This run uses the IHP SG13G2 PDK with a modified .lib file. The gates' delay, capacitance and power values were changed, so the results differ from those of the original IHP SG13G2. The other PDK files (.lef, .gds, wire RC) are unchanged.

===== config.mk =====
export PLATFORM = ihp-sg13g2
export DESIGN_NAME = btn_debounce
export DESIGN_NICKNAME = d
export VERILOG_FILES = /design/src/rtl/btn_debounce.sv
export SDC_FILE = /design/constraint.sdc
export NUM_CORES = 1
export LEC_CHECK = 0
export ABC_AREA = 1
export BUFFER_PORTS_ARGS = -buffer_cell sg13g2_buf_2
export CORE_MARGIN = 20
export CORE_UTILIZATION = 45
export CTS_CLUSTER_DIAMETER = 60
export DETAILED_ROUTE_END_ITERATION = 10
export LIB_FILES = /design/modified/sg13g2_stdcell_typ_1p20V_25C.lib
export PLACE_DENSITY = 0.67
export RECOVER_POWER = 50
export SLEW_MARGIN = 20
export SYNTH_ARGS = -nofsm -noshare
export SYNTH_HDL_FRONTEND = slang
export SYNTH_SLANG_ARGS = --single-unit
export TNS_END_PERCENT = 10

===== constraint.sdc =====
create_clock -name clock -period 2.1 [get_ports clock]
set_clock_uncertainty 0.2 [all_clocks]
set_input_delay 0.42 -clock clock [delete_from_list [all_inputs] [get_ports clock]]
set_output_delay 0.42 -clock clock [all_outputs]
set_load 0.05 [all_outputs]

===== src/rtl/btn_debounce.sv =====
// Purpose: two-flop synchroniser plus per-channel counter debounce for push buttons, with press/release strobes.
// Latency: a new stable input level is accepted on the (DEB_CYCLES+2)th rising edge that samples it.
// Backpressure: none; strobes last one cycle and are never held or queued.
module btn_debounce #(
  parameter int NB_SW      = 4,
  parameter int NB_DEB     = 16,
  parameter int DEB_CYCLES = 10000
) (
  input  logic             clock,
  input  logic             i_reset,
  input  logic [NB_SW-1:0] i_btn,
  output logic [NB_SW-1:0] o_btn_level,
  output logic [NB_SW-1:0] o_btn_pulse,
  output logic [NB_SW-1:0] o_btn_release
);

  // Terminal count: a mismatch seen while the counter already holds this value is accepted.
  localparam logic [NB_DEB-1:0] CNT_LAST = NB_DEB'(DEB_CYCLES - 1);
  localparam logic [NB_DEB-1:0] CNT_ONE  = NB_DEB'(1);

  logic [NB_SW-1:0]             sync1_q, sync1_d;
  logic [NB_SW-1:0]             sync2_q, sync2_d;
  logic [NB_SW-1:0]             level_q, level_d;
  logic [NB_SW-1:0]             pulse_q, pulse_d;
  logic [NB_SW-1:0]             release_q, release_d;
  logic [NB_SW-1:0][NB_DEB-1:0] cnt_q, cnt_d;

  // Next-state: shift the synchroniser and run each channel's debounce counter independently.
  always_comb begin
    sync1_d   = i_btn;
    sync2_d   = sync1_q;
    level_d   = level_q;
    cnt_d     = cnt_q;
    pulse_d   = '0;
    release_d = '0;
    for (int k = 0; k < NB_SW; k++) begin
      if (sync2_q[k] == level_q[k]) begin
        // Agreement (or a glitch that returned before acceptance) restarts the count.
        cnt_d[k] = '0;
      end else if (cnt_q[k] >= CNT_LAST) begin
        // Accept the new level; the strobe is registered on the same edge as the level.
        level_d[k]   = sync2_q[k];
        cnt_d[k]     = '0;
        pulse_d[k]   = sync2_q[k];
        release_d[k] = ~sync2_q[k];
      end else begin
        cnt_d[k] = cnt_q[k] + CNT_ONE;
      end
    end
  end

  // State registers; reset clears everything so a held button is re-debounced afterwards.
  always_ff @(posedge clock or posedge i_reset) begin
    if (i_reset) begin
      sync1_q   <= '0;
      sync2_q   <= '0;
      level_q   <= '0;
      cnt_q     <= '0;
      pulse_q   <= '0;
      release_q <= '0;
    end else begin
      sync1_q   <= sync1_d;
      sync2_q   <= sync2_d;
      level_q   <= level_d;
      cnt_q     <= cnt_d;
      pulse_q   <= pulse_d;
      release_q <= release_d;
    end
  end

  assign o_btn_level   = level_q;
  assign o_btn_pulse   = pulse_q;
  assign o_btn_release = release_q;

endmodule


===== ihp-sg13g2_excerpts/config.mk =====
# Excerpt of ihp-sg13g2/config.mk
# The design's config.mk overrides what is set with ?=.
export DONT_USE_CELLS += \
sg13g2_lgcp_1 \
sg13g2_sighold \
sg13g2_slgcp_1 \
sg13g2_dfrbp_2
export CORE_MARGIN ?= 17.5
export PLACE_DENSITY ?= 0.65
export MIN_ROUTING_LAYER    ?= Metal2
export MAX_ROUTING_LAYER    ?= Metal5

===== ihp-sg13g2_excerpts/tech.lef =====
# Excerpt of ihp-sg13g2/lef/sg13g2_tech.lef
LAYER Metal2
  TYPE ROUTING ;
  DIRECTION VERTICAL ;
  PITCH 0.48 ;
  WIDTH 0.20 ;
END Metal2
LAYER Metal3
  TYPE ROUTING ;
  DIRECTION HORIZONTAL ;
  PITCH 0.42 ;
  WIDTH 0.20 ;
END Metal3
LAYER Metal4
  TYPE ROUTING ;
  DIRECTION VERTICAL ;
  PITCH 0.48 ;
  WIDTH 0.20 ;
END Metal4
LAYER Metal5
  TYPE ROUTING ;
  DIRECTION HORIZONTAL ;
  PITCH 0.42 ;
  WIDTH 0.20 ;
END Metal5
# Excerpt of ihp-sg13g2/lef/sg13g2_stdcell.lef
SITE CoreSite
  CLASS CORE ;
  SIZE 0.48 BY 3.78 ;
END CoreSite

===== ihp-sg13g2_excerpts/setRC.tcl =====
# Excerpt of ihp-sg13g2/setRC.tcl
# kohm/um and pF/um, for estimates until the routed wires are extracted.
set_layer_rc -layer Metal2 -resistance 2.53519E-03 -capacitance 1.69121E-04
set_layer_rc -layer Metal3 -resistance 1.54329E-03 -capacitance 1.82832E-04
set_layer_rc -layer Metal4 -resistance 6.31424E-04 -capacitance 1.66454E-04
set_layer_rc -layer Metal5 -resistance 6.84051E-04 -capacitance 8.57431E-05
set_wire_rc -signal -resistance 2.07259E-03 -capacitance 1.73072E-04
set_wire_rc -clock -resistance 2.48603E-03 -capacitance 1.44812E-04

===== ihp-sg13g2_excerpts/modified/cells.lib =====
/* modified .lib: these are not the original PDK's values */
/* An excerpt, not the whole library; the values are the modified ones that the flow read. It holds,
   for a selection of cell families, the type with the most instances after synthesis (run 1). It
   also covers part of the worst setup path after layout (run 1). Delay tables are given for some
   arcs of that path, cut to the rows and columns near its slews and loads. Further tables are
   examples, with their first few index points only. Other cells, attributes and tables are omitted.
   */
/* /design/modified/sg13g2_stdcell_typ_1p20V_25C.lib (modified) */
library (sg13g2_stdcell_typ_1p20V_25C) {
  delay_model : table_lookup;
  capacitive_load_unit (1,pf);
  leakage_power_unit : "1pW";
  time_unit : "1ns";
  voltage_unit : "1V";
  nom_voltage : 1.2;
  power_lut_template (POWER_7x7ds1) {
    variable_1 : input_transition_time;
    variable_2 : total_output_net_capacitance;
  }
  lu_table_template (TIMING_DELAY_7x7ds1) {
    variable_1 : input_net_transition;
    variable_2 : total_output_net_capacitance;
  }
  power_lut_template (passive_POWER_7x1ds1) {
    variable_1 : input_transition_time;
  }
  cell (sg13g2_a21oi_1) {
    area : 9.072;
    cell_leakage_power : 101.885;
    pin (Y) {
      direction : "output";
      function : "!((A1*A2)+B1)";
      timing () {
        related_pin : "A1";
        timing_sense : negative_unate;
        timing_type : combinational;
        cell_rise (TIMING_DELAY_7x7ds1) {
          index_1 ("0.0186, 0.0966");
          index_2 ("0.001, 0.0234, 0.039");
          values ( \
            "0.0605142, 0.230527, 0.346669", \
            "0.0937157, 0.272399, 0.389089" \
          );
        }
      }
    }
    pin (A1) {
      direction : "input";
      capacitance : 0.00301392;
    }
    pin (A2) {
      direction : "input";
      capacitance : 0.00304949;
    }
    pin (B1) {
      direction : "input";
      capacitance : 0.00287829;
    }
  }
  cell (sg13g2_and3_1) {
    area : 12.7008;
    cell_leakage_power : 192.127;
    pin (X) {
      direction : "output";
      function : "(A*B*C)";
      timing () {
        related_pin : "A";
        timing_sense : positive_unate;
        timing_type : combinational;
        cell_rise (TIMING_DELAY_7x7ds1) {
          index_1 ("0.0186, 0.0966, 0.174");
          index_2 ("0.001, 0.0234, 0.039");
          values ( \
            "0.128558, 0.236676, 0.299544", \
            "0.174031, 0.28288, 0.346159", \
            "0.207134, 0.318178, 0.381488" \
          );
        }
      }
    }
    pin (A) {
      direction : "input";
      capacitance : 0.00218072;
    }
    pin (B) {
      direction : "input";
      capacitance : 0.00216239;
    }
    pin (C) {
      direction : "input";
      capacitance : 0.00216933;
    }
  }
  cell (sg13g2_buf_1) {
    area : 7.2576;
    cell_leakage_power : 109.214;
    pin (X) {
      direction : "output";
      function : "A";
      timing () {
        related_pin : "A";
        timing_sense : positive_unate;
        timing_type : combinational;
        cell_rise (TIMING_DELAY_7x7ds1) {
          index_1 ("0.0186, 0.0966, 0.174");
          index_2 ("0.001, 0.0234, 0.039");
          values ( \
            "0.0442338, 0.10263, 0.141413", \
            "0.0738471, 0.132813, 0.171659", \
            "0.0923713, 0.151993, 0.190765" \
          );
        }
      }
    }
    pin (A) {
      direction : "input";
      capacitance : 0.00221812;
    }
  }
  cell (sg13g2_dfrbpq_1) {
    area : 48.9888;
    cell_leakage_power : 587.093;
    pin (Q) {
      direction : "output";
      function : "IQ";
      timing () {
        related_pin : "CLK";
        timing_sense : non_unate;
        timing_type : rising_edge;
        cell_rise (TIMING_DELAY_7x7ds1) {
          index_1 ("0.0186, 0.0966");
          index_2 ("0.001, 0.0234");
          values ( \
            "0.242284, 0.343412", \
            "0.300519, 0.402538" \
          );
        }
      }
    }
    pin (CLK) {
      direction : "input";
      capacitance : 0.0026312;
      internal_power () {
        rise_power (passive_POWER_7x1ds1) {
          index_1 ("0.0186, 0.0966, 0.174");
          values ( \
            "0.00905838, 0.00874161, 0.00876326" \
          );
        }
      }
    }
    pin (D) {
      direction : "input";
      capacitance : 0.00134864;
    }
    pin (RESET_B) {
      direction : "input";
      capacitance : 0.00483233;
    }
    ff (IQ,IQN) {
      clear : "RESET_B'";
      clocked_on : "CLK";
      next_state : "D";
    }
  }
  cell (sg13g2_inv_1) {
    area : 5.4432;
    cell_leakage_power : 114.036;
    pin (Y) {
      direction : "output";
      function : "!(A)";
      timing () {
        related_pin : "A";
        timing_sense : negative_unate;
        timing_type : combinational;
        cell_rise (TIMING_DELAY_7x7ds1) {
          index_1 ("0.0186, 0.0966, 0.174");
          index_2 ("0.001, 0.0234");
          values ( \
            "0.01748, 0.0721624", \
            "0.0338584, 0.108272", \
            "0.0420404, 0.136876" \
          );
        }
      }
      internal_power () {
        related_pin : "A";
        rise_power (POWER_7x7ds1) {
          index_1 ("0.0186, 0.0966");
          index_2 ("0.001, 0.0234");
          values ( \
            "0.00124506, 0.00160107", \
            "0.00124469, 0.0014029" \
          );
        }
      }
    }
    pin (A) {
      direction : "input";
      capacitance : 0.00289612;
    }
  }
  cell (sg13g2_nand2_2) {
    area : 10.8864;
    cell_leakage_power : 160.595;
    pin (Y) {
      direction : "output";
      function : "!(A*B)";
      timing () {
        related_pin : "B";
        timing_sense : negative_unate;
        timing_type : combinational;
        cell_fall (TIMING_DELAY_7x7ds1) {
          index_1 ("0.0186, 0.0966");
          index_2 ("0.001, 0.0468, 0.078");
          values ( \
            "0.0442725, 0.175804, 0.263574", \
            "0.0757093, 0.224602, 0.313317" \
          );
        }
      }
    }
    pin (A) {
      direction : "input";
      capacitance : 0.00486471;
    }
    pin (B) {
      direction : "input";
      capacitance : 0.00497042;
    }
  }
  cell (sg13g2_nor2_1) {
    area : 7.2576;
    cell_leakage_power : 114.434;
    pin (Y) {
      direction : "output";
      function : "!(A+B)";
      timing () {
        related_pin : "B";
        timing_sense : negative_unate;
        timing_type : combinational;
        cell_rise (TIMING_DELAY_7x7ds1) {
          index_1 ("0.0186, 0.0966, 0.174");
          index_2 ("0.001, 0.0234");
          values ( \
            "0.0382792, 0.181315", \
            "0.0629838, 0.219443", \
            "0.0763281, 0.255365" \
          );
        }
      }
      internal_power () {
        related_pin : "B";
        rise_power (POWER_7x7ds1) {
          index_1 ("0.0186, 0.0966");
          index_2 ("0.001, 0.0234");
          values ( \
            "0.00186792, 0.00221729", \
            "0.00179816, 0.00200548" \
          );
        }
      }
    }
    pin (A) {
      direction : "input";
      capacitance : 0.0026758;
    }
    pin (B) {
      direction : "input";
      capacitance : 0.00256877;
    }
  }
  cell (sg13g2_nor3_2) {
    area : 16.3296;
    pin (Y) {
      direction : "output";
      function : "!(A+B+C)";
      timing () {
        related_pin : "C";
        timing_sense : negative_unate;
        timing_type : combinational;
        cell_rise (TIMING_DELAY_7x7ds1) {
          index_1 ("0.0186, 0.0966, 0.174, 0.3294");
          index_2 ("0.001, 0.0468");
          values ( \
            "0.0500017, 0.273808", \
            "0.0750896, 0.305466", \
            "0.0904944, 0.338524", \
            "0.111659, 0.402633" \
          );
        }
      }
    }
    pin (A) {
      direction : "input";
      capacitance : 0.00506853;
    }
    pin (B) {
      direction : "input";
      capacitance : 0.00506158;
    }
    pin (C) {
      direction : "input";
      capacitance : 0.00490323;
    }
  }
  cell (sg13g2_xnor2_1) {
    area : 14.5152;
    cell_leakage_power : 222.034;
    pin (Y) {
      direction : "output";
      function : "!(A^B)";
      timing () {
        related_pin : "A";
        timing_sense : non_unate;
        timing_type : combinational;
        cell_rise (TIMING_DELAY_7x7ds1) {
          index_1 ("0.0186, 0.0966");
          index_2 ("0.001, 0.0234");
          values ( \
            "0.0614676, 0.210649", \
            "0.0925897, 0.246999" \
          );
        }
      }
    }
    pin (A) {
      direction : "input";
      capacitance : 0.00612775;
    }
    pin (B) {
      direction : "input";
      capacitance : 0.00554626;
    }
  }
}

Results with the modified .lib:
# Word-level counts from Yosys, hierarchy flattened
# Index checks and enable logic that the tools add are counted.
[classes] n_eq_ne=4 bitwise=8 mul=0 reduce_logical=4 add_sub_neg=4 div_mod_pow=0 muxes=24 n_shift=0 magnitude_cmp=4
[ops] cell="16-bit 2-to-1 mux" count=8
[ops] cell="16-bit by 1-bit adder with 16-bit output, second input constant" count=4
[ops] cell="16-bit by 14-bit >= comparator with 1-bit output, second input constant" count=4
[ops] cell="1-bit 2-to-1 mux" count=16
[ops] cell="1-bit NOT" count=8
[ops] cell="2-bit AND reduction" count=4
[ops] cell="1-bit == test" count=4
[totals] mem_bits_rw=0 regBits=84 n_memories=0 latchBits=0 elab_cells=60 romBits=0 in_bits=6 output_inout_bits=12

# Depth between registers and ports, before layout
# Gate-level depths: netlist (run 1).
[depth] ltp_word=3 depth_mapped=10 depth_no_buf=9

# Worst setup path before layout (run 1)
# Ideal clock, no wire load.
[synth_path] path_kind="flip-flop to flip-flop" startpoint="reg cnt_q[16] in the netlist's numbering" endpoint="reg cnt_q[26] in the netlist's numbering" required_time_ps=1712 setup_time_ps=188 n_path_buf=0 path_stages_with_launch=8 synth_period_minus_slack_ps=1551 slack_ps=549 t_arrival_ps=1164 cell_sequence="dfrbpq_1 nand2_2 nor3_2 nand3_1 nor4_1 nor2b_1 nor2_1 nor2_1"
[synth_lines] element="from (decl)" line="26" rtl="logic [NB_SW-1:0][NB_DEB-1:0] cnt_q, cnt_d;"
[synth_lines] element="from (signal assigned)" line="65" rtl="cnt_q <= cnt_d;"

# Cells and area after synthesis (run 1), for the excerpt's cell types
[synth_cell_usage] lib_cell="nor2_1" count=94 total_area_um2=682.2
[synth_cell_usage] lib_cell="dfrbpq_1" count=76 total_area_um2=3723.1
[synth_cell_usage] lib_cell="inv_1" count=65 total_area_um2=353.8
[synth_cell_usage] lib_cell="nor3_2" count=10 total_area_um2=163.3
[synth_cell_usage] lib_cell="nand2_2" count=8 total_area_um2=87.1
[synth_cell_usage] lib_cell="xnor2_1" count=5 total_area_um2=72.6
[synth_cell_usage] lib_cell="a21oi_1" count=5 total_area_um2=45.4
[synth_cell_usage] lib_cell="and3_1" count=4 total_area_um2=50.8
[synth_cell_usage] lib_cell="buf_1" count=4 total_area_um2=29.0
[synth_cell_usage] lib_cell="other types (7)" count=84 total_area_um2=776.6
[synth_cell_usage] lib_cell="all cells" count=355 total_area_um2=5983.9

# Cell delays on the worst setup path of the routed design (run 1)
# Loads are pin plus wire capacitance. Wire resistance can move a delay away from a plain table lookup.
[layout_launch] path_kind="flip-flop to flip-flop" launch_clock_arrival_ns=0.2889
[layout_path_arcs] lib_cell="dfrbpq_1" pins="CLK->Q" edges="rise->rise" input_wire_delay_ns=0.0000 input_slew_ns=0.0286 fanout=3 output_load_pF=0.0120 cell_delay_ns=0.2994 t_out_ns=0.5883
[layout_path_arcs] lib_cell="nand2_2" pins="B->Y" edges="rise->fall" input_wire_delay_ns=0.0001 input_slew_ns=0.0894 fanout=3 output_load_pF=0.0119 cell_delay_ns=0.1079 t_out_ns=0.6963
[layout_path_arcs] lib_cell="nor3_2" pins="C->Y" edges="fall->rise" input_wire_delay_ns=0.0001 input_slew_ns=0.0720 fanout=5 output_load_pF=0.0194 cell_delay_ns=0.1585 t_out_ns=0.8549
[layout_path_arcs] lib_cell="nand3_1" pins="A->Y" edges="rise->fall" input_wire_delay_ns=0.0002 input_slew_ns=0.1675 fanout=3 output_load_pF=0.0140 cell_delay_ns=0.2374 t_out_ns=1.0926
[layout_path_arcs] lib_cell="nor3_2" pins="C->Y" edges="fall->rise" input_wire_delay_ns=0.0001 input_slew_ns=0.2026 fanout=4 output_load_pF=0.0206 cell_delay_ns=0.2036 t_out_ns=1.2964
[layout_path_arcs] lib_cell="nand2_2" pins="A->Y" edges="rise->fall" input_wire_delay_ns=0.0003 input_slew_ns=0.1923 fanout=3 output_load_pF=0.0121 cell_delay_ns=0.1304 t_out_ns=1.4271
[layout_path_arcs] lib_cell="nor3_1" pins="C->Y" edges="fall->rise" input_wire_delay_ns=0.0001 input_slew_ns=0.0963 fanout=2 output_load_pF=0.0102 cell_delay_ns=0.1770 t_out_ns=1.6042
[layout_path_arcs] lib_cell="nor2_1" pins="B->Y" edges="rise->fall" input_wire_delay_ns=0.0000 input_slew_ns=0.1789 fanout=1 output_load_pF=0.0036 cell_delay_ns=0.0720 t_out_ns=1.6761
[layout_path_arcs] lib_cell="nor2_1" pins="B->Y" edges="fall->rise" input_wire_delay_ns=0.0000 input_slew_ns=0.0498 fanout=1 output_load_pF=0.0016 cell_delay_ns=0.0522 t_out_ns=1.7283
[layout_path_end] t_arrival_ns=1.7283 required_time_ns=2.0024 slack_ns=0.2740

Results with the modified .lib:
==> results.toml, run 1 <==
[run_status]
run_status = "complete, but fails checks"
violations_in_the_final_reports = "max-fanout violations"

[cts]
max-clock-path-buffers = 2
clkSlewWorstSetupHoldPaths_ns = 0.03
cts_buffers = 17
clock_tree.htree_level_count = 4
postCtsResizedCells = 0
clock-root-buffer = "buf_4"
clock_sink_count = 76
postCtsSetupBuffers = 0
insertion_delay_ns = 0.29
tritoncts = "built"
cts_hold_buf = 0

[pwr]
total_leakage_power_uw = 0.559
vdd_drop_max_v = 0.00288
power.density_mw_per_mm2 = 358

[placed_design]
place_worst_setup_slack_ns = 0.279
place.port_buffers = 17
detailedPlacementHpwl_mm = 5.69
placedCellCount = 386
gp_congestion = 0.496

[timing]
setup_viol_count_final = 0
final.min_clock_period_ns = 1.83
final.hold.worst_slack_ns = 0.0295
share_of_the_clock_period_used_by_the_worst_path_pct = 87.0
hold_viol_final = 0
worst_slew_pin_slew_ns = 0.261
post-route-worst-setup-slack_ns = 0.274
fmax_mhz = 548
timing.final.max_slew_violations = 0
finalSetupTns_ns = 0
rsz_0062_raised_after_global_routing = "no"
drv_fanout = 1
max-slew-margin-rel_pct = 89.6

[worst_setup_path]
crit_required_ns = 2.00
cp_cell_sequence = "nand2_2 > nor3_2 > nand3_1 > nor3_2 > nand2_2 > nor3_1 > nor2_1 > nor2_1"
crit_end = "cnt_q[45]"
reg2regPathDepth = 8
timing.critical_path.slowest_stage_cell = "dfrbpq_1"
critical_path_peak_fanout = 5
r2r_end = "cnt_q[45]"
arrival_ns = 1.73
launching_element_type_of_the_critical_path = "register"
crit_type = "reg2reg"
critPathMaxStageDelay_ns = 0.30
crit_path_start = "cnt_q[32]"
worst_setup_path_end_kind = "register"
regToRegSetupSlack_ns = 0.27
rr_startpoint = "cnt_q[32]"

[cells_and_area]
fill_cells = 702
post_layout_nonfiller_instances = 407
syn2layout_area_growth_pct = 11.2
multi_input_combinational_cell_area_mm2 = 0.00188
final-seq-area_mm2 = 0.00372
layout-drive-gt1-share_pct = 13.0
n_antenna_cell = 0
num-nets-final = 411

[die]
die-area_mm2 = 0.0241
placement_rows = 29
pin_count = 18
die_width_um = 155
initial_utilization_pct = 47.6
taps = 0
dieHeight_um = 155
design.core.area_mm2 = 0.0126

[min_path]
hold_class = "in2reg"
timing.hold.worst_path_depth = 1

[run]
max_cap_viol_count = 0

[routing]
drtIter0Drc = 94
wl_per_cell_um = 19.0
drtAntennaViolNets = 0
drt_first_pass_iters = 4
routed_vias = 2278
route.detailed.drc = 0
via_per_inst = 5.60
routed_wirelength_mm = 7.71

[global_route]
grt_pass1_vias = 2398
gr-usage-metal2_pct = 12.4
grt_start_max_net_pins = 17
grt.busiest_layer = "Metal2"
grtUsagemetal4_pct = 0
grt_first_pass_wirelength_mm = 13.4
metal3_usage_pct = 7.66
antenna_found_initial = 0
global_route.overflow_total = 0
grt_util_all_layers_pct = 4.87

[yosys]
ys_seq_area_share_pct = 62.2
synth-seq-cells = 76
postSynthCellCount = 355
netlist-cell-type-count = 16
synth.avg_cell_area_um2 = 16.9
synth.cell_area_mm2 = 0.00598
number_of_synthesis_warnings = 1
syn-num-nets = 361
## critical path: cells and delay by family (launching register included)
kind             cells  cell delay, ns
flip-flops           1            0.30
AND/OR/NAND/NOR      8            1.14
## logic make-up (layout without fill, tap and decap cells)
group	after synthesis	in the layout	share of synthesized area, %
simple gates	200	200	29.4
flops	76	76	62.2
buf+inv	69	121	6.40
compound gates	5	5	0.758
xor+xnor	5	5	1.21
## state kept, by name, summed over array words and instances (netlist names)
name / count
sync2_q: 4
o_btn_level: 4
o_btn_pulse: 4
cnt_q: 56
sync1_q: 4
o_btn_release: 4
## power by group
group / switching (µW) / internal [µW]
clock network: 351 / 353
logic: 37.2 / 11.2
registers: 7.84 / 1620
## worst min path at each step
stage          slack (ns)        from    endpoint
6_report             0.03    i_btn[3]  sync1_q[3]
4_1_cts              0.01    i_btn[3]  sync1_q[3]
3_3_place_gp         0.09  sync1_q[3]  sync2_q[3]
3_5_place_dp          0.1  sync1_q[3]  sync2_q[3]
5_1_grt             0.005    i_btn[3]  sync1_q[3]
2_1_floorplan        0.09  sync1_q[0]  sync2_q[0]
## placed cells by master (no fill, tap or decap)
master	Yosys	routed
and3_1	4	4
buf_8	0	16
inv_1	65	69
nor3_2	10	10
nor4_1	5	5
buf_4	0	1
a21oi_1	5	5
nand3b_1	4	4
nor3_1	54	54
nor2b_1	7	7
nand2_1	6	6
nand2_2	8	8
nor2_2	1	1
buf_2	0	17
xnor2_1	5	5
nor2_1	94	94
nand3_1	7	7
buf_1	4	18
dfrbpq_1	76	76
## synthesized netlist by cell type, drive strengths merged
| cell type | n | area [µm²] |
|---|---|---|
| and3 | 4 | 50.8 |
| a21oi | 5 | 45.4 |
| dfrbpq | 76 | 3720 |
| nand3b | 4 | 50.8 |
| buf | 4 | 29.0 |
| nand2 | 14 | 131 |
| inv | 65 | 354 |
| nor2 | 95 | 693 |
| nor2b | 7 | 63.5 |
| xnor2 | 5 | 72.6 |
| nor4 | 5 | 54.4 |
| nand3 | 7 | 63.5 |
| nor3 | 64 | 653 |
## cell type report
cell class                 instances  area share [%]
multi-input combinational        210            28.2
clock inverter                     4           0.327
inverter                          65            5.32
sequential                        76            56.0
timing repair buffer              35            4.28
clock buffer                      17            5.89
## through the flow
| stage | cell area (µm²) | util (%) | total power [µW] |
|---|---|---|---|
| global route | 6650 | 52.9 | 2460 |
| floorplan | 5990 | - | 1670 |
| finish | 6650 | 52.9 | 2380 |
| CTS | 6660 | 52.9 | 2410 |
| global placement | 6240 | 49.6 | 1690 |
| detailed placement | 6240 | 49.6 | 1690 |
## layer usage
| metal | wire length (µm) | part of all wire [%] |
|---|---|---|
| Metal5 | 0 | 0 |
| Metal2 | 4220 | 55 |
| Metal4 | 75 | 0.97 |
| Metal3 | 3420 | 44 |
Power figures use the tool's default switching activity.
==> inputs of run 2 (changes only) <==
- CTS_BUF_LIST: not set -> sg13g2_buf_4
- GPL_TIMING_DRIVEN: not set -> 0
Results with the modified .lib:
==> results.toml, run 2 (synthesized netlist as in run 1, its figures left out) <==
[run_status]
run_status = "complete, but fails checks"
violations_in_the_final_reports = "max-fanout violations"

[pwr]
vdd_drop_max_v = 0.00300
power.density_mw_per_mm2 = 332
total_power_uw = 2170
total_leakage_power_uw = 0.562

[global_route]
grt_start_max_net_pins = 17
global_route.overflow_total = 0
grt_first_pass_wirelength_mm = 13.3
grt_util_all_layers_pct = 4.82
antenna_found_initial = 0
grt_pass1_vias = 2436

[timing]
share_of_the_clock_period_used_by_the_worst_path_pct = 84.7
final.min_clock_period_ns = 1.78
rsz_0062_raised_after_global_routing = "no"
timing.final.max_slew_violations = 0
finalSetupTns_ns = 0
hold_viol_final = 0
setup_viol_count_final = 0
max-slew-margin-rel_pct = 89.4
drv_fanout = 1
worst_slew_pin_slew_ns = 0.267
fmax_mhz = 562
post-route-worst-setup-slack_ns = 0.322
final.hold.worst_slack_ns = 0.0684

[cts]
cts_buffers = 17
clock-root-buffer = "buf_4"
max-clock-path-buffers = 2
postCtsSetupBuffers = 0
insertion_delay_ns = 0.25
tritoncts = "built"
postCtsResizedCells = 0
cts_hold_buf = 0
clock_tree.htree_level_count = 4
clock_sink_count = 76
clkSlewWorstSetupHoldPaths_ns = 0.04

[cells_and_area]
num-nets-final = 414
syn2layout_area_growth_pct = 9.13
layout_commonest_cell = "nor2_1"
layout-drive-gt1-share_pct = 12.9
n_antenna_cell = 0
final_util_pct = 51.9
layout_common_cells = "94 x nor2_1, 76 x dfrbpq_1, 69 x inv_1, 54 x nor3_1, 21 x buf_1"
top_register = "cnt_q"
largest_register_ff_count = 56

[routing]
routed_vias = 2304
drtAntennaViolNets = 0
drt_first_pass_iters = 4
drtIter0Drc = 113
routed_wirelength_mm = 7.67
wl_per_cell_um = 18.7
route.detailed.drc = 0
via_per_inst = 5.62

[die]
pin_count = 18
taps = 0
initial_utilization_pct = 47.6
die_width_um = 155
die-area_mm2 = 0.0241
placement_rows = 29
dieHeight_um = 155
design.core.area_mm2 = 0.0126

[worst_setup_path]
crit_type = "reg2reg"
rr_startpoint = "cnt_q[48]"
launching_element_type_of_the_critical_path = "register"
critical_path_peak_fanout = 8
critical_path.top_delay_family = "simple AND/OR/NAND/NOR gates"
critPathMaxStageDelay_ns = 0.31
cp_cell_sequence = "nand2_2 > nor3_2 > nor3_1 > nor2b_1 > nor2b_1 > nor2_1 > nor2_1 > inv_1 > buf_1 > buf_1 > nor2_1"
crit_path_start = "cnt_q[48]"
worst_setup_path_end_kind = "register"
arrival_ns = 1.64
crit_required_ns = 1.96
timing.critical_path.slowest_stage_cell = "dfrbpq_1"
critPathMostFrequentCell = "nor2_1"
crit_buf_inv = 3

[run]
max_cap_viol_count = 0

[placed_design]
detailedPlacementHpwl_mm = 5.75
place.port_buffers = 17
place_worst_setup_slack_ns = 0.318
gp_congestion = 0.492

[min_path]
timing.hold.worst.start = "i_btn[3]"
hold_class = "in2reg"
[run 2: cell count changes in the layout (fill, tap and decap cells not counted), sizes merged]
cell / previous run / this run
buf: 52 / 55
[run 2: layout make-up]
class	instances	area, µm²
buffer	4	29.0
multi-input combinational	210	1880
clock inverter	4	21.8
inverter	65	354
timing repair buffer	34	278
sequential	76	3720
fill	724	6050
clock buffer	17	247
[run 2: path summary, 6_finish.rpt]
check | endpoint | slack, ns | cells after the start
min in group asynchronous | o_btn_release[0] | 0.36 | 3
worst max-delay path | cnt_q[61] | 0.32 | 11
max in group asynchronous | cnt_q[49] | 0.98 | 4
worst max register to register | cnt_q[61] | 0.32 | 11
worst min-delay path | sync1_q[3] | 0.07 | 1
worst min register to register | sync2_q[1] | 0.11 | 0
[run 2: power breakdown]
group	internal [µW]	switching, µW
logic	11.7	38.5
clock network	184	303
registers	1620	7.63
[run 2: per-stage QoR]
step / cell area [µm²] / std cells
floorplan: 5990 / 355
global placement: 6140 / 372
detailed placement: 6260 / 389
CTS: 6530 / 410
global route: 6530 / 410
finish: 6530 / 410
[run 2: per-layer routing]
layer | wire, µm | vias to the layer above | GRT usage [%]
Metal1 | - | 1288 | -
Metal2 | 4080 | 990 | 12.0
Metal3 | 3450 | 26 | 7.75
Metal4 | 144 | 0 | 0.0960
Metal5 | 0 | - | 0
[run 2: worst reg2reg max path, stage delays in order (launching register included)]
cell,delay [ns]
dfrbpq_1,0.31
nand2_2,0.11
nor3_2,0.15
nor3_1,0.08
nor2b_1,0.07
nor2b_1,0.06
nor2_1,0.13
nor2_1,0.06
inv_1,0.08
buf_1,0.10
buf_1,0.14
nor2_1,0.08
==> inputs of run 3 (changes only) <==
- PLACE_DENSITY: 0.67 -> not set
- clock period: 2.1 -> 1.8 ns (I/O delays scaled with it)
Results with the modified .lib:
==> results.toml, run 3 (synthesized netlist as in run 1, its figures left out) <==
[routing]
routed_vias = 2432
drt_first_pass_iters = 4
drtIter0Drc = 69
drtAntennaViolNets = 0
wl_per_cell_um = 19.1
via_per_inst = 5.55
route.detailed.drc = 0
routed_wirelength_mm = 8.36

[global_route]
grt_first_pass_wirelength_mm = 13.0
global_route.overflow_total = 0
grt_pass1_vias = 2325
antenna_found_initial = 0
grt_start_max_net_pins = 17
grt_util_all_layers_pct = 4.72

[cells_and_area]
layout-drive-gt1-share_pct = 18.7
final_util_pct = 54.8
num-nets-final = 442
largest_register_ff_count = 56
layout_commonest_cell = "nor2_1"
n_antenna_cell = 0
post_layout_nonfiller_instances = 438
syn2layout_area_growth_pct = 15.3
layout_common_cells = "89 x nor2_1, 70 x dfrbpq_1, 68 x inv_1, 48 x nor3_1, 39 x buf_1"
top_register = "cnt_q"

[pwr]
total_leakage_power_uw = 0.539
power.density_mw_per_mm2 = 368
vdd_drop_max_v = 0.00426

[die]
die_width_um = 155
placement_rows = 29
dieHeight_um = 155
initial_utilization_pct = 47.6
taps = 0
die-area_mm2 = 0.0241
pin_count = 18
design.core.area_mm2 = 0.0126

[cts]
clock-root-buffer = "buf_4"
max-clock-path-buffers = 2
clock_sink_count = 76
insertion_delay_ns = 0.24
cts_buffers = 17
clock_tree.htree_level_count = 4
tritoncts = "built"
clkSlewWorstSetupHoldPaths_ns = 0.04

[placed_design]
gp_congestion = 0.468
detailedPlacementHpwl_mm = 5.58
placedCellCount = 388
place.port_buffers = 17

[timing]
drv_fanout = 1
share_of_the_clock_period_used_by_the_worst_path_pct = 95.4
hold_viol_final = 0
final.hold.worst_slack_ns = 0.103
max-slew-margin-rel_pct = 92.0
setup_viol_count_final = 0
fmax_mhz = 582
worst_slew_pin_slew_ns = 0.200
timing.final.max_slew_violations = 0
final.min_clock_period_ns = 1.72
rsz_0062_raised_after_global_routing = "yes"

[worst_setup_path]
crit_required_ns = 1.64
critical_path_peak_fanout = 4
timing.critical_path.slowest_stage_cell = "dfrbpq_1"
arrival_ns = 1.55
crit_type = "reg2reg"
worst_setup_path_end_kind = "register"
launching_element_type_of_the_critical_path = "register"
critPathMaxStageDelay_ns = 0.29
cp_cell_sequence = "nand2_2 > nor3_2 > nand3_1 > buf_2 > nor3_2 > nand2_2 > nor2_2 > nor2_1 > nor3_1"

[min_path]
hold_class = "reg2reg"

[run_status]
run_status = "complete, but fails checks"
violations_in_the_final_reports = "max-fanout violations"

[run]
max_cap_viol_count = 0
[run 3: critical path, delay by kind of cell, from the launching register on]
family	cells	cell delay [ns]
AND/OR/NAND/NOR	8	0.92
buffers and inverters	1	0.11
flip-flops	1	0.29
[run 3: repair_timing]
item | 4_1_cts | 5_1_grt
gates cloned | 0 | 0
hold buffers | 2 | 2
setup buffers | 2 | 23
hold endpoints to repair | 2 | 2
setup endpoints to repair | 3 | 46
pin swaps | 1 | 16
resized for setup | 0 | 31
[run 3: worst paths after layout]
check | cells after the start | end | slack [ns] | start
setup / recovery | 9 | cnt_q[28] | 0.08 | cnt_q[17]
setup reg to reg | 9 | cnt_q[28] | 0.08 | cnt_q[17]
hold reg to reg | 0 | sync2_q[0] | 0.10 | sync1_q[0]
min in group asynchronous | 4 | sync2_q[0] | 0.45 | i_reset
hold / removal | 0 | sync2_q[0] | 0.10 | sync1_q[0]
max in group asynchronous | 5 | cnt_q[40] | 0.61 | i_reset
[run 3: layout make-up]
cell class              instances  area [µm²]
plain buffers                   4        29.0
clock buffers                  17         247
clock inverters                 4        21.8
fillers                       681        5680
inverters                      65         356
multi-input cells             210        1970
flip-flops and latches         76        3730
repair buffers                 62         544
[run 3: where the power goes]
part / switching [µW] / total (µW) / internal (µW)
clock network: 354 / 569 / 215
registers: 8.73 / 1900 / 1890
logic: 47.2 / 65.1 / 17.8
total: 410 / 2530 / 2120
[run 3: per-layer routing]
metal | track usage [%] | routed length [µm] | vias to the layer above
Metal4 | 0 | 51 | 0
Metal5 | 0 | 0 | -
Metal1 | - | - | 1347
Metal3 | 8.09 | 3630 | 14
Metal2 | 11.2 | 4680 | 1071
[run 3: through the flow]
stage / setup TNS [ns] / total power, µW / setup WS (ns) / cell area, µm²
2_1_floorplan: 0 / 1950 / 0.249 / 5990
3_3_place_gp: 0 / 1970 / 0.0216 / 6140
3_5_place_dp: -0.00463 / 1980 / -0.00463 / 6260
4_1_cts: -0.00629 / 2550 / -0.00629 / 6570
5_1_grt: -0.683 / 2620 / -0.0541 / 6900
6_report: 0 / 2530 / 0.0832 / 6900
